===== src/rtl/knn_cache_pkg.sv =====
// Shared definitions for the KNN cache arbiter.
// Holds the default widths for the cache port and the arbiter state encoding.
//   KNN_ADDR_W  : word address width (512 words)
//   KNN_DATA_W  : data width
//   KNN_BURST_W : burstcount width (bursts of up to 16 words)
package knn_cache_pkg;

  localparam int KNN_ADDR_W  = 9;
  localparam int KNN_DATA_W  = 32;
  localparam int KNN_BURST_W = 5;

  typedef enum logic [1:0] {
    ST_IDLE     = 2'd0,
    ST_BURST_RD = 2'd1,
    ST_BURST_WR = 2'd2
  } knn_state_t;

endpackage


===== src/rtl/knn_rr_arb2.sv =====
// Two-way round-robin grant selection.
// Ports:
//   req        : request vector, bit N = master N
//   last_grant : master granted most recently (0 or 1)
//   grant      : one-hot grant, all zero when nobody requests
module knn_rr_arb2 (
  input  logic [1:0] req,
  input  logic       last_grant,
  output logic [1:0] grant
);

  // A lone requester always wins; on a tie the master not granted last wins
  always_comb begin
    grant = 2'b00;
    case (req)
      2'b01:   grant = 2'b01;
      2'b10:   grant = 2'b10;
      2'b11:   grant = last_grant ? 2'b01 : 2'b10;
      default: grant = 2'b00;
    endcase
  end

endmodule


===== src/rtl/knn_cache_arbiter.sv =====
// Arbitrates the Nios (master 0) and the KNN engine (master 1) onto port A of
// the cache RAM. Each master issues Avalon-style burst requests; the winner owns
// the RAM until its burst is complete. Read data comes straight from the RAM
// with one cycle of latency.
// Ports:
//   clk, reset_n        : clock, asynchronous active-low reset
//   mN_*                : burst master N command/write-data inputs,
//                         waitrequest / readdata / readdatavalid outputs
//   ram_*               : single-port cache RAM command outputs, ram_readdata in
module knn_cache_arbiter
  import knn_cache_pkg::*;
#(
  parameter int ADDR_W  = KNN_ADDR_W,
  parameter int DATA_W  = KNN_DATA_W,
  parameter int BURST_W = KNN_BURST_W
) (
  input  logic               clk,
  input  logic               reset_n,
  input  logic [ADDR_W-1:0]  m0_address,
  input  logic               m0_read,
  input  logic               m0_write,
  input  logic [3:0]         m0_byteenable,
  input  logic [DATA_W-1:0]  m0_writedata,
  input  logic [BURST_W-1:0] m0_burstcount,
  output logic               m0_waitrequest,
  output logic [DATA_W-1:0]  m0_readdata,
  output logic               m0_readdatavalid,
  input  logic [ADDR_W-1:0]  m1_address,
  input  logic               m1_read,
  input  logic               m1_write,
  input  logic [3:0]         m1_byteenable,
  input  logic [DATA_W-1:0]  m1_writedata,
  input  logic [BURST_W-1:0] m1_burstcount,
  output logic               m1_waitrequest,
  output logic [DATA_W-1:0]  m1_readdata,
  output logic               m1_readdatavalid,
  output logic [ADDR_W-1:0]  ram_address,
  output logic               ram_chipselect,
  output logic               ram_write,
  output logic [3:0]         ram_byteenable,
  output logic [DATA_W-1:0]  ram_writedata,
  output logic               ram_clken,
  input  logic [DATA_W-1:0]  ram_readdata
);

  localparam logic [BURST_W-1:0] ONE_BEAT = {{(BURST_W-1){1'b0}}, 1'b1};
  localparam logic [ADDR_W-1:0]  ADDR_ONE = {{(ADDR_W-1){1'b0}}, 1'b1};

  knn_state_t         state_r;
  knn_state_t         state_s;
  logic               owner_r;
  logic               last_grant_r;
  logic [ADDR_W-1:0]  addr_r;
  logic [BURST_W-1:0] remaining_r;
  logic [1:0]         rdv_r;

  logic [1:0]         req_s;
  logic [1:0]         grant_s;
  logic               grant_any_s;
  logic               idle_grant_s;
  logic               src_s;
  logic [ADDR_W-1:0]  src_addr_s;
  logic               src_write_s;
  logic [3:0]         src_be_s;
  logic [DATA_W-1:0]  src_wd_s;
  logic [BURST_W-1:0] src_bc_s;
  logic [BURST_W-1:0] len_s;

  logic               issue_s;
  logic               issue_wr_s;
  logic [1:0]         accept_s;
  logic [ADDR_W-1:0]  beat_addr_s;

  // Either strobe counts as a request; write precedence is applied when the
  // granted master's command is decoded below
  assign req_s = {m1_read | m1_write, m0_read | m0_write};

  knn_rr_arb2 u_arb (
    .req        (req_s),
    .last_grant (last_grant_r),
    .grant      (grant_s)
  );

  assign grant_any_s  = |grant_s;
  assign idle_grant_s = (state_r == ST_IDLE) && grant_any_s;

  // In IDLE the command comes from the master being granted, otherwise from
  // the burst owner
  assign src_s       = (state_r == ST_IDLE) ? grant_s[1] : owner_r;
  assign src_addr_s  = src_s ? m1_address    : m0_address;
  assign src_write_s = src_s ? m1_write      : m0_write;
  assign src_be_s    = src_s ? m1_byteenable : m0_byteenable;
  assign src_wd_s    = src_s ? m1_writedata  : m0_writedata;
  assign src_bc_s    = src_s ? m1_burstcount : m0_burstcount;
  assign len_s       = (src_bc_s == {BURST_W{1'b0}}) ? ONE_BEAT : src_bc_s;

  // State register
  always_ff @(posedge clk or negedge reset_n) begin
    if (!reset_n) begin
      state_r <= ST_IDLE;
    end else begin
      state_r <= state_s;
    end
  end

  // Next-state logic: single-beat transfers never leave IDLE, bursts return to
  // IDLE right after their last beat so a new grant can happen without a bubble
  always_comb begin
    state_s = state_r;
    case (state_r)
      ST_IDLE: begin
        if (grant_any_s && (len_s != ONE_BEAT)) begin
          state_s = src_write_s ? ST_BURST_WR : ST_BURST_RD;
        end else begin
          state_s = ST_IDLE;
        end
      end
      ST_BURST_RD: begin
        if (remaining_r == ONE_BEAT) begin
          state_s = ST_IDLE;
        end else begin
          state_s = ST_BURST_RD;
        end
      end
      ST_BURST_WR: begin
        if (issue_s && (remaining_r == ONE_BEAT)) begin
          state_s = ST_IDLE;
        end else begin
          state_s = ST_BURST_WR;
        end
      end
      default: state_s = ST_IDLE;
    endcase
  end

  // Output decode: which beat goes to the RAM this cycle and which master, if
  // any, sees its command accepted. Everything is held quiet while in reset so
  // a master already requesting cannot slip a beat through.
  always_comb begin
    issue_s     = 1'b0;
    issue_wr_s  = 1'b0;
    accept_s    = 2'b00;
    beat_addr_s = {ADDR_W{1'b0}};
    if (!reset_n) begin
      issue_s  = 1'b0;
      accept_s = 2'b00;
    end else begin
      case (state_r)
        ST_IDLE: begin
          if (grant_any_s) begin
            accept_s    = grant_s;
            issue_s     = 1'b1;
            issue_wr_s  = src_write_s;
            beat_addr_s = src_addr_s;
          end else begin
            accept_s = 2'b00;
          end
        end
        ST_BURST_RD: begin
          issue_s     = 1'b1;
          beat_addr_s = addr_r;
        end
        ST_BURST_WR: begin
          // Only the owner's write strobe moves a write burst forward; a read
          // strobe from the owner is simply left waiting
          if (src_write_s) begin
            accept_s    = owner_r ? 2'b10 : 2'b01;
            issue_s     = 1'b1;
            issue_wr_s  = 1'b1;
            beat_addr_s = addr_r;
          end else begin
            issue_s = 1'b0;
          end
        end
        default: issue_s = 1'b0;
      endcase
    end
  end

  // Burst bookkeeping: owner, next beat address, beats left, round-robin
  // history, and the one-cycle read-valid pipeline
  always_ff @(posedge clk or negedge reset_n) begin
    if (!reset_n) begin
      addr_r       <= {ADDR_W{1'b0}};
      remaining_r  <= {BURST_W{1'b0}};
      owner_r      <= 1'b0;
      last_grant_r <= 1'b1;
      rdv_r        <= 2'b00;
    end else begin
      rdv_r <= (issue_s && !issue_wr_s) ? (src_s ? 2'b10 : 2'b01) : 2'b00;
      if (idle_grant_s) begin
        owner_r      <= grant_s[1];
        last_grant_r <= grant_s[1];
        addr_r       <= src_addr_s + ADDR_ONE;
        remaining_r  <= len_s - ONE_BEAT;
      end else if (issue_s) begin
        // address arithmetic wraps naturally at 2^ADDR_W
        addr_r      <= addr_r + ADDR_ONE;
        remaining_r <= remaining_r - ONE_BEAT;
      end
    end
  end

  assign ram_address      = beat_addr_s;
  assign ram_chipselect   = issue_s;
  assign ram_write        = issue_wr_s;
  assign ram_byteenable   = issue_s ? src_be_s : 4'b0000;
  assign ram_writedata    = src_wd_s;
  assign ram_clken        = 1'b1;

  assign m0_waitrequest   = ~accept_s[0];
  assign m1_waitrequest   = ~accept_s[1];
  assign m0_readdata      = ram_readdata;
  assign m1_readdata      = ram_readdata;
  assign m0_readdatavalid = rdv_r[0];
  assign m1_readdatavalid = rdv_r[1];

endmodule


===== config.mk =====
export PLATFORM = ihp-sg13g2
export DESIGN_NAME = knn_cache_arbiter
export DESIGN_NICKNAME = d
export VERILOG_FILES = /design/src/rtl/knn_cache_pkg.sv /design/src/rtl/knn_rr_arb2.sv /design/src/rtl/knn_cache_arbiter.sv
export SDC_FILE = /design/constraint.sdc
export NUM_CORES = 1
export LEC_CHECK = 0
export BUFFER_PORTS_ARGS = -buffer_cell sg13g2_buf_4
export CORE_UTILIZATION = 41
export DETAILED_ROUTE_END_ITERATION = 10
export GPL_ROUTABILITY_DRIVEN = 0
export GPL_TIMING_DRIVEN = 0
export PLACE_DENSITY = 0.85
export SETUP_SLACK_MARGIN = 0.15
export SKIP_CTS_REPAIR_TIMING = 1
export SYNTH_ARGS = -nofsm -noshare
export SYNTH_HDL_FRONTEND = slang
export SYNTH_HIERARCHICAL = 1
export SYNTH_SLANG_ARGS = --single-unit

===== constraint.sdc =====
create_clock -name clk -period 2.1 [get_ports clk]
set_clock_uncertainty 0.05 [all_clocks]
set_input_delay 0.105 -clock clk [delete_from_list [all_inputs] [get_ports clk]]
set_output_delay 0.105 -clock clk [all_outputs]
set_load 0.05 [all_outputs]

Yosys cells after proc, flatten, opt, wreduce, memory -nomap -nowiden
Index checks and enable logic that the tools add are counted.
{ "classes": {"n_eq_ne": 7, "n_reduce_logical": 9, "add_sub_neg": 4, "n_mux": 37, "bitwise": 4} }
{ "ops": {"columns": ["op", "count"], "rows": [
  ["2-to-1 mux 9 bit", 6],
  ["2-to-1 mux 32 bit", 1],
  ["case mux 9 bit (3 select lines)", 1],
  ["2-to-1 mux 2 bit", 10],
  ["2-to-1 mux 5 bit", 4],
  ["adder 9 x 1 -> 9 bit (second input constant)", 2],
  ["case mux 2 bit (3 select lines)", 2],
  ["subtractor 5 x 1 -> 5 bit (second input constant)", 2],
  ["2-to-1 mux 1 bit", 8],
  ["2-to-1 mux 4 bit", 2],
  ["equality test 2 bit (second input constant)", 3],
  ["equality test 5 x 1 -> 1 bit (second input constant)", 1],
  ["logical NOT 5 bit", 1],
  ["inequality test 5 x 1 -> 1 bit (second input constant)", 1],
  ["equality test 2 x 1 -> 1 bit (second input constant)", 2],
  ["logical AND 1 bit", 4],
  ["case mux 2 bit (2 select lines)", 1],
  ["case mux 1 bit (3 select lines)", 1],
  ["logical NOT 2 bit", 1],
  ["NOT 1 bit", 2],
  ["bitwise OR 1 bit", 2],
  ["case mux 1 bit (2 select lines)", 1],
  ["nonzero test 2 bit", 1],
  ["OR reduction 2 bit", 1],
  ["logical NOT 1 bit", 1]
]} }
{ "word_totals": {"elab_cells": 67, "output_inout_bits": 116, "in_bits": 138, "regBits": 20} }

Depth between registers and ports, before layout
Gate-level depths: netlist of the first run.
{ "logic_depth": {"ltp_word": 11, "depth_mapped": 12, "depth_no_buf": 10} }

Hierarchy
The synthesis of the first run kept the hierarchy.
{ "modules_own_cells": {"columns": ["mod", "area_per_inst_um2", "cells_each", "seq_area_each_um2", "instances"], "rows": [
  ["knn_cache_arbiter", 4316.2, 341, 979.8, 1],
  ["knn_rr_arb2", 32.7, 4, 0.0, 1]
]} }

Worst setup path before layout of the first run
No wires, ideal clock.
{ "synth_timing": {"path_type": "input port to flip-flop", "start": "in m0_write", "end": "reg addr_r[8]", "slack_ns": 0.526, "path_stages": 9, "required_ns": 1.928, "setup_ns": 0.122, "path_buffers": 0, "arrival_time_ns": 1.403, "cell_sequence": "or2_1 -> a21oi_1 -> inv_2 -> nor2_2 -> a221oi_1 -> nor4_2 -> nand3_1 -> xnor2_1 -> mux2_1"} }
{ "synth_between": {"elab_chain_len": 9, "elab_cells_between_ends": 17, "cone_classes": "add/sub (1); eq/ne (3); mux (9); bitwise (1); reduce/logical (3)"} }
{ "synth_lines": {"columns": ["item", "line", "rtl"], "rows": [
  ["start, declared", "knn_cache_arbiter.sv:21", "input logic m0_write,"],
  ["bitwise OR 1 bit (*)", "knn_cache_arbiter.sv:76", "assign req_s = {m1_read | m1_write, m0_read | m0_write};"],
  ["equality test 2 bit or equality test 2 x 1 -> 1 bit (tied branches)", "knn_rr_arb2.sv:15", "case (req)"],
  ["case mux 2 bit (3 select lines) (*)", "knn_rr_arb2.sv:15", null],
  ["net grant_s[1]", "knn_cache_arbiter.sv:58", "logic [1:0] grant_s;"],
  ["parallel branches: the longest is 6 deep, another holds adder 9 x 1 -> 9 bit", null, null],
  ["end signal, assigned", "knn_cache_arbiter.sv:184", "addr_r <= {ADDR_W{1'b0}};"],
  ["end signal, assigned", "knn_cache_arbiter.sv:194", "addr_r <= src_addr_s + ADDR_ONE;"],
  ["end signal, assigned", "knn_cache_arbiter.sv:198", "addr_r <= addr_r + ADDR_ONE;"],
  ["end, declared", "knn_cache_arbiter.sv:53", "logic [ADDR_W-1:0] addr_r;"]
]} }
Mark *: on every way through the listed nets, which the timed path passes.
A chain may end at the register's enable or synchronous reset.

Worst setup path after layout of the first run
{ "layout_timing": {"start": "reg state_r[1]", "end": "out ram_writedata[21]"} }
{ "layout_between": {"elab_chain_len": 3} }
{ "layout_lines": {"columns": ["item", "line", "rtl"], "rows": [
  ["start, declared", "knn_cache_arbiter.sv:49", "knn_state_t state_r;"],
  ["start signal, assigned", "knn_cache_arbiter.sv:102", "state_r <= state_s;"],
  ["logical NOT 2 bit", "knn_cache_arbiter.sv:89", "assign src_s = (state_r == ST_IDLE) ? grant_s[1] : owner_r;"],
  ["2-to-1 mux 1 bit", "knn_cache_arbiter.sv:89", null],
  ["2-to-1 mux 32 bit", "knn_cache_arbiter.sv:93", "assign src_wd_s = src_s ? m1_writedata : m0_writedata;"],
  ["end, declared", "knn_cache_arbiter.sv:41", "output logic [DATA_W-1:0] ram_writedata,"]
]} }
Every way passes these cells.

==> results of run 1 <==
-- layout by cell type, fill, tap and decap left out, drive strengths merged, types with 6 or more instances in the layout --
cell type,n
a21oi,19
a221oi,7
a22oi,8
and2,10
buf,337
dfrbpq,20
inv,12
mux2,47
nand2,33
nand2b,9
nand3,8
nor2,21
o21ai,26
or2,6
xnor2,8
xor2,7
-- registers in the layout, indices dropped and copies added (netlist names) --
name          flops
owner_r           1
remaining_r       5
rdv_r             2
state_r           2
last_grant_r      1
addr_r            9
-- worst paths after layout --
path | depth (start not counted) | end | start
min in group asynchronous | 2 | addr_r[7]$_DFFE_PN0P_ | reset_n
worst min register to register | 2 | addr_r[6]$_DFFE_PN0P_ | addr_r[6]$_DFFE_PN0P_
worst min-delay path | 3 | remaining_r[0]$_DFFE_PN0P_ | m1_burstcount[0]
worst max register to register | 12 | addr_r[8]$_DFFE_PN0P_ | last_grant_r$_DFFE_PN1P_
worst max-delay path | 12 | ram_writedata[21] | state_r[1]$_DFF_PN0_
max in group asynchronous | 4 | remaining_r[0]$_DFFE_PN0P_ | reset_n
-- where the power goes --
part | switching, mW | internal [mW] | total, mW
Combinational | 1.91 | 1.57 | 3.48
Sequential | 0.105 | 0.790 | 0.895
Clock | 0.0855 | 0.0876 | 0.173
-- area by class of cell --
cell class | instances | area (um^2) | share of cell area [%]
Tie cell | 1 | 7.26 | 0.0911
Sequential cell | 20 | 983 | 12.3
Inverter | 12 | 67.1 | 0.842
Buffer | 79 | 644 | 8.08
Clock buffer | 5 | 72.6 | 0.911
Timing Repair Buffer | 253 | 3530 | 44.2
Multi-Input combinational cell | 233 | 2670 | 33.5
-- worst max-delay path, stage by stage (launching register included) --
cell and delay [ns]:
dfrbpq_2 0.21, or2_1 0.13, buf_8 0.08, buf_4 0.09, mux2_2 0.17, buf_8 0.09, buf_8 0.08, buf_2 0.09
buf_4 0.12, buf_4 0.12, buf_8 0.09, mux2_1 0.17, buf_4 0.12
-- cells by family (layout without fill, tap and decap cells) --
| family | count (synthesis) | after routing | share of synthesized area (%) |
|---|---|---|---|
| xor gates and xnor gates | 15 | 15 | 5.01 |
| buffers and inverters | 91 | 349 | 16.1 |
| muxes | 47 | 47 | 19.7 |
| other | 1 | 1 | 0.167 |
| and+or+nand+nor | 106 | 106 | 21.2 |
| DFF | 20 | 20 | 22.5 |
| AOI/OAI and AO/OA | 65 | 65 | 15.3 |
-- synthesized netlist by cell type (9+ instances only) --
library cell	number
a21oi_1	18
and2_1	10
buf_1	72
dfrbpq_1	20
inv_1	11
mux2_1	46
nand2_1	33
nand2b_1	9
nor2_1	20
o21ai_1	26
-- layer usage --
layer   global-route usage [%]  routed length (um)  up-vias
Metal5                       0                  47        -
Metal2                    29.8                9060     1494
Metal4                   0.146                 856        7
Metal1                       -                   -     1644
Metal3                    18.3                7680      138
-- through the flow --
step,TNS (ns),cells
2_1_floorplan,0,345
3_3_place_gp,0,565
3_5_place_dp,-4.60,584
4_1_cts,-10.62,589
5_1_grt,0,603
6_report,0,603
==> metrics.txt, run 1 <==
Placed Area a little under 8000 um^2; # nets final around 740; Mean Syn Cell Area 12.6 um^2; largest net degree at the start of global routing 9; Max-slew headroom between 80 and 90%; power density over cell area about 570 nW/um^2; Power Total roughly 4.5 mW; Final Cycle Share approximately 91%; startpoint types register; number of antenna diodes 0; Post-Syn Area between 4000 and 5000 um^2; area grow syn2layout 83.3%; die height ~140 um; FILL cells around 440; synth unique cells 33; initial antenna violation count 0; max-fanout violation count 0; Mapped Nets 483; Worst-Skew Late Latency ~0.19 ns; Fin. Hold Viols 0; Main synth FF type dfrbpq_1; R2R Setup Slk around 0.24 ns; VDD IR max around 5.6 mV; Ys Warns 4; chip width between 100 and 150 um; max-cap check violation count 0; Critical Path AT approximately 1.8 ns; Place WS -0.282 ns; antenna viol nets, final 0; run status completed; Vias around 3300; Pre-Repair DR Iteration Count 4; fin worst setup slack just under 0.2 ns; class of the worst hold path input pin to register; Initial Utilization 43.1%; Total Wirelength 17600 um; Final Slew Violations 0; residual DRC count 0; Tap Cells 0; Max Root-Sink Buffers 2; gr ovfl total 0; first-pass GRT wire length 24800 um; Die ar. around 19000 um^2; RSZ-0062 raised after global routing yes; max frequency roughly 0.52 GHz; post-synthesis sequential area ratio 22.5%; CTS tree built; Worst Hold Slack roughly 0.14 ns; core area 10100 um^2; IO Port Bufs 220; post-layout util just under 80%; leak pwr 218 nW; row cnt 26; WP data required roughly 2.0 ns; DP HPWL 15300 um; clk slew on worst S/H paths ~0.040 ns; Sink Count 20; Synth top area share approximately 23%; CP Class register to output port; Synth area leader dfrbpq_1; initial drt markers around 230; CP Capture Type output port; Period minus WS final about 1.9 ns; setup violators final 0; CTS Buf Count 5; io pins about 250; Cells after Synth approximately 350; Seq cells post-synth 20; H-tree depth 2; ranking of synthesized cells by area dfrbpq_1, mux2_1, buf_1; number of global-route vias before repair just over 3000; total track usage a little under an eighth; crit-path max FO 8; share of cells above drive strength 1 a little over two fifths; vias per std cell around 5.4; worst slew pin tran ~0.38 ns; final instance area 7970 um^2; Root Buffer buf_4; routed length per instance a little under 30 um
No activity file was read; power rests on OpenSTA's default activity.
==> run 2, diff against run 1 <==
--- a/config.mk
+++ b/config.mk
@@ -6,11 +6,12 @@
 export NUM_CORES = 1
 export LEC_CHECK = 0
 export BUFFER_PORTS_ARGS = -buffer_cell sg13g2_buf_4
-export CORE_UTILIZATION = 41
+export CORE_ASPECT_RATIO = 1.2
+export CORE_UTILIZATION = 44
 export DETAILED_ROUTE_END_ITERATION = 10
 export GPL_ROUTABILITY_DRIVEN = 0
 export GPL_TIMING_DRIVEN = 0
-export PLACE_DENSITY = 0.85
+export PLACE_DENSITY = 0.9
 export SETUP_SLACK_MARGIN = 0.15
 export SKIP_CTS_REPAIR_TIMING = 1
 export SYNTH_ARGS = -nofsm -noshare
==> constraint.sdc (replaced) <==
create_clock -name clk -period 2.3 [get_ports clk]
set_clock_uncertainty 0.05 [all_clocks]
set_input_delay 0.115 -clock clk [delete_from_list [all_inputs] [get_ports clk]]
set_output_delay 0.115 -clock clk [all_outputs]
set_load 0.05 [all_outputs]
==> metrics.txt, run 2 (synthesized netlist as in run 1, its figures left out) <==
run status completed; max frequency approximately 0.49 GHz; Total Wirelength 17900 um (+1.7%); routed length per instance 30.1 um (+2.9%); vias per std cell 5.52 (+1.4%); Place WS -0.123 ns (+0.159 ns); CP Capture Type output port; CP startpoint state_r[1]$_DFF_PN0_; initial drt markers 223 (-3.9%); Placed Area 7680 um^2 (unchanged); FILL cells 399 (-9.1%); CTS tree built; RSZ-0062 raised after global routing no; post-layout util 82.4% (+3.4 points); CP max stage cell dfrbpq_2; residual DRC count 0 (unchanged); chip width 126 um (-8.9%); Initial Utilization 45.5% (+2.5 points); IO Port Bufs 220 (unchanged); initial antenna violation count 0 (unchanged); max reg flops 9 (unchanged); min-delay src m1_burstcount[0]; largest net degree at the start of global routing 9 (unchanged); Worst Hold End remaining_r[0]$_DFFE_PN0P_; worst path cell trace or2_1, buf_8, buf_2, mux2_2, buf_8, buf_4, buf_2, buf_4, buf_1, buf_8, mux2_1, buf_4; setup violators final 0 (unchanged); clk slew on worst S/H paths 0.04 ns (about the same); Worst-Skew Late Latency 0.19 ns (about the same); class of the worst hold path input pin to register; Worst Hold Slack 0.152 ns (+0.0137 ns); Fin. Hold Viols 0 (unchanged); share of cells above drive strength 1 41.9% (-0.51 points); total track usage 12.9% (+1.2 points); crit-path max FO 8 (unchanged); Max Root-Sink Buffers 2 (unchanged); startpoint types register; max incr delay on CP 0.22 ns (about the same); number of antenna diodes 0 (unchanged); Buf/Inv on CP 9 (unchanged); gr ovfl total 0 (unchanged); DP HPWL 15800 um (+3.2%); die height 144 um (+4.3%); Sink Count 20 (unchanged); Tap Cells 0 (unchanged); WP data required 2.13 ns (+0.18 ns); Die ar. 18100 um^2 (-5.0%); leak pwr 191 nW (-13%); Critical Path AT 1.90 ns (+0.15 ns); H-tree depth 2 (unchanged); Final Slew Violations 0 (unchanged); area grow syn2layout 80.9%; CP Class register to output port; row cnt 28 (+7.7%); VDD IR max 7.20 mV (+29%); worst slew pin tran 0.394 ns (+0.0125 ns); Top delay family on crit path buffers and inverters; largest reg by FF count addr_r; Final Cycle Share between 80% and 90%; R2R Setup Slk 0.34 ns (+0.10 ns); commonest cells after routing, fill and taps aside buf_4, buf_1, mux2_1, nand2_1, o21ai_1; power density over cell area 521 nW/um^2 (-8.7%); Reg2Reg Capture Point addr_r[8]$_DFFE_PN0P_; # nets final 736 (-0.94%); max-fanout violation count 0 (unchanged); Largest regs addr_r (9), remaining_r (5); CTS Buf Count 5 (unchanged); max-cap check violation count 0 (unchanged); io pins 254 (unchanged); Root Buffer buf_4; hold depth 3 (unchanged); Max-slew headroom 84.3% (-0.50 points); Power Total 4.10 mW (-9.9%); Vias 3289 (+0.18%); antenna viol nets, final 0 (unchanged); fin worst setup slack 0.240 ns (+0.0463 ns); worst reg2reg path depth 12 (unchanged); Pre-Repair DR Iteration Count 4 (unchanged); Period minus WS final between 2 and 2.5 ns; commonest non-fill, non-tap cell in the layout buf_4; Crit Reg-Reg Startpoint last_grant_r$_DFFE_PN1P_; core area 9550 um^2 (-5.4%); number of global-route vias before repair 3139 (+1.7%); first-pass GRT wire length 25100 um (+1.0%); final instance area 7870 um^2 (-1.3%)
[run 2: changes by cell type in the layout (fill, tap and decap cells not counted)]
cell / delta
a21oi_2: -1
buf_1: -2
a21oi_1: +1
buf_8: -1
buf_4: -4
[run 2: routing by layer]
metal / up-vias / global-route usage (%) / share of wire, % / routed length, um
Metal5: - / 0 / 0 / 0
Metal4: 0 / 0.245 / 4.2 / 752
Metal3: 133 / 19.5 / 43 / 7790
Metal1: 1631 / - / - / -
Metal2: 1525 / 33.8 / 52 / 9390
[run 2: cell type report]
type | count | area, um^2 | share of cell area [%]
clock buffers | 5 | 72.6 | 0.922
tie cells | 1 | 7.26 | 0.0922
inverters | 12 | 67.1 | 0.853
repair buffers | 246 | 3440 | 43.7
flip-flops and latches | 20 | 983 | 12.5
plain buffers | 79 | 637 | 8.09
multi-input cells | 233 | 2670 | 33.9
[run 2: power by group]
| part | switching (mW) | internal [mW] |
|---|---|---|
| registers | 0.0968 | 0.721 |
| clock network | 0.0811 | 0.0800 |
| logic | 1.75 | 1.37 |
[run 2: tightest hold or removal path, delay by kind of cell]
kind	cells	cell delay [ns]
buffers and inverters	1	0.07
AOI/OAI and AO/OA	1	0.06
muxes	1	0.10
[run 2: worst max-delay path by stage]
stage | endpoint | slack, ns | cells past startpoint
6_report | ram_writedata[27] | 0.24 | 12
5_1_grt | ram_writedata[27] | 0.15 | 12
4_1_cts | ram_writedata[19] | -0.31 | 12
3_5_place_dp | ram_writedata[19] | -0.12 | 12
3_3_place_gp | addr_r[8]$_DFFE_PN0P_ | 0.29 | 10
2_1_floorplan | addr_r[8]$_DFFE_PN0P_ | 0.72 | 9
[run 2: metrics by stage]
stage | setup TNS, ns | instances
floorplan | 0 | 345
finish | 0 | 596
detailed placement | -1.65 | 584
global route | 0 | 596
CTS | -5.34 | 589
global placement | 0 | 565
==> run 3, diff against run 2 <==
--- a/config.mk
+++ b/config.mk
@@ -10,10 +10,10 @@
 export CORE_UTILIZATION = 44
 export DETAILED_ROUTE_END_ITERATION = 10
 export GPL_ROUTABILITY_DRIVEN = 0
-export GPL_TIMING_DRIVEN = 0
 export PLACE_DENSITY = 0.9
 export SETUP_SLACK_MARGIN = 0.15
 export SKIP_CTS_REPAIR_TIMING = 1
+export SLEW_MARGIN = 20
 export SYNTH_ARGS = -nofsm -noshare
 export SYNTH_HDL_FRONTEND = slang
 export SYNTH_HIERARCHICAL = 1
==> metrics.txt, run 3 (synthesized netlist as in run 1, its figures left out) <==
# nets final 590 (-20%); number of global-route vias before repair 2612 (-17%); Final Slew Violations 0 (unchanged); initial drt markers 195 (-13%); initial antenna violation count 0 (unchanged); Total Wirelength 13500 um (-25%); WP data required 2.13 ns (about the same); worst path cell trace or2_1, mux2_2, buf_2, buf_2, buf_1, mux2_1, buf_4; Vias 2712 (-18%); Layout Cells excl Fill 450 (-24%); Pre-Repair DR Iteration Count 4 (unchanged); startpoint types register; run status completed; clk slew on worst S/H paths 0.04 ns (about the same); Period minus WS final 1.96 ns (-0.104 ns); io pins 254 (unchanged); Fin. Hold Viols 0 (unchanged); Clk network pwr share 4.3% (+0.4 points); Largest regs addr_r (9), remaining_r (5); Buf/Inv on CP 4 (-5); Tap Cells 0 (unchanged); Worst Hold Slack 0.0595 ns (-0.0927 ns); commonest non-fill, non-tap cell in the layout buf_4; P_sw 1.71 mW (-11%); worst slew pin tran 0.396 ns (+0.00285 ns); H-tree depth 2 (unchanged); commonest cells after routing, fill and taps aside buf_4, mux2_1, nand2_1, o21ai_1, buf_1; CP Capture Type output port; P_int 1.93 mW (-11%); Root Buffer buf_4; vias per std cell 6.03 (+9.2%); Die ar. 18100 um^2 (unchanged); max reg flops 9 (unchanged); Fin Setup TNS 0 ns (unchanged); Worst-Skew Late Latency 0.19 ns (about the same); cell mode on critical path buf_2; first-pass GRT wire length 19500 um (-22%); power density over cell area 584 nW/um^2 (+12%); CTS tree built; total track usage 10.1% (-2.8 points); sw frac 46.9% (-0.15 points); residual DRC count 0 (unchanged); max incr delay on CP 0.24 ns (+0.02 ns); CTS Buf Count 5 (unchanged); FILL cells 506 (+27%); antenna viol nets, final 0 (unchanged); dpl cells 445 (-24%); IO Port Bufs 156 (-29%); Sink Count 20 (unchanged); Final Cycle Share 85.0% (-4.5 points); RSZ-0062 raised after global routing no; routed length per instance 30.0 um (-0.22%); max-fanout violation count 0 (unchanged); row cnt 28 (unchanged); share of cells above drive strength 1 37.8% (-4.2 points); Comb pwr share 73.2% (-2.9 points); CP Class register to output port; sequential share of power 22.5% (+2.5 points); Top delay family on crit path buffers and inverters; largest reg by FF count addr_r; gr ovfl total 0 (unchanged); area grow syn2layout 43.2%; max-cap check violation count 0 (unchanged); core area 9550 um^2 (unchanged); largest net degree at the start of global routing 9 (unchanged); setup violators final 0 (unchanged); die height 144 um (unchanged); post-layout util 65.2% (-17 points); Max Root-Sink Buffers 2 (unchanged); number of antenna diodes 0 (unchanged); crit-path max FO 8 (unchanged); leak pwr 264 nW (+38%); Critical Path AT 1.79 ns (-0.11 ns); max frequency 0.511 GHz (+5.3%); Max-slew headroom 84.2% (-0.11 points); Initial Utilization 45.5% (unchanged); chip width 126 um (unchanged); VDD IR max 16.2 mV (+120%); CP max stage cell dfrbpq_1; Power Total 3.64 mW (-11%); DP HPWL 11900 um (-25%); class of the worst hold path input pin to async pin
==> run 3: changes by cell type in the layout (fill, tap and decap cells not counted), sizes merged <==
cell / previous run / this run
buf: 330 / 184
==> run 3: power groups by stage <==
stage | registers (mW) | logic (mW) | clock network, mW
2_1_floorplan | 0.816 | 1.97 | 0
3_3_place_gp | 0.814 | 2.59 | 0
3_5_place_dp | 0.820 | 2.65 | 0
4_1_cts | 0.817 | 2.66 | 0.163
5_1_grt | 0.832 | 2.85 | 0.179
6_report | 0.817 | 2.67 | 0.157
==> run 3: metal layers <==
metal	GRT usage [%]	share of wire (%)	routed length, um	vias up
Metal1	-	-	-	1340
Metal2	25.9	50	6710	1274
Metal3	15.5	46	6220	98
Metal4	0.463	4.3	584	0
Metal5	0	0	0	-
==> run 3: final timing paths <==
check | slack [ns] | cells past startpoint | startpoint | end
setup reg to reg | 0.37 | 11 | last_grant_r$_DFFE_PN1P_ | addr_r[8]$_DFFE_PN0P_
hold reg to reg | 0.27 | 2 | addr_r[2]$_DFFE_PN0P_ | addr_r[2]$_DFFE_PN0P_
setup / recovery | 0.34 | 7 | state_r[1]$_DFF_PN0_ | ram_writedata[15]
max in group asynchronous | 1.65 | 3 | reset_n | remaining_r[2]$_DFFE_PN0P_
min in group clk | 0.15 | 3 | m1_burstcount[0] | remaining_r[0]$_DFFE_PN0P_
hold / removal | 0.06 | 1 | reset_n | addr_r[1]$_DFFE_PN0P_
==> run 3: worst reg2reg max path, delay by kind of cell (launching register included) <==
| family | cells | stage delay, ns |
|---|---|---|
| muxes | 1 | 0.14 |
| and+or+nand+nor | 5 | 0.83 |
| xor gates and xnor gates | 1 | 0.12 |
| DFF | 1 | 0.18 |
| AOI/OAI and AO/OA | 2 | 0.27 |
| buffers and inverters | 2 | 0.22 |
==> run 3: layout make-up <==
class / instances / area [um^2] / area share [%]
Inverter: 12 / 67.1 / 1.08
Sequential cell: 20 / 980 / 15.7
Multi-Input combinational cell: 233 / 2670 / 42.8
Clock buffer: 5 / 72.6 / 1.17
Tie cell: 1 / 7.26 / 0.117
Timing Repair Buffer: 179 / 2430 / 39.1
==> run 3: through the flow <==
step           instance area (um^2)  worst slack, ns
2_1_floorplan                  4350            0.716
3_3_place_gp                   6150            0.430
3_5_place_dp                   6150            0.308
4_1_cts                        6220            0.227
5_1_grt                        6230            0.224
6_report                       6230            0.344
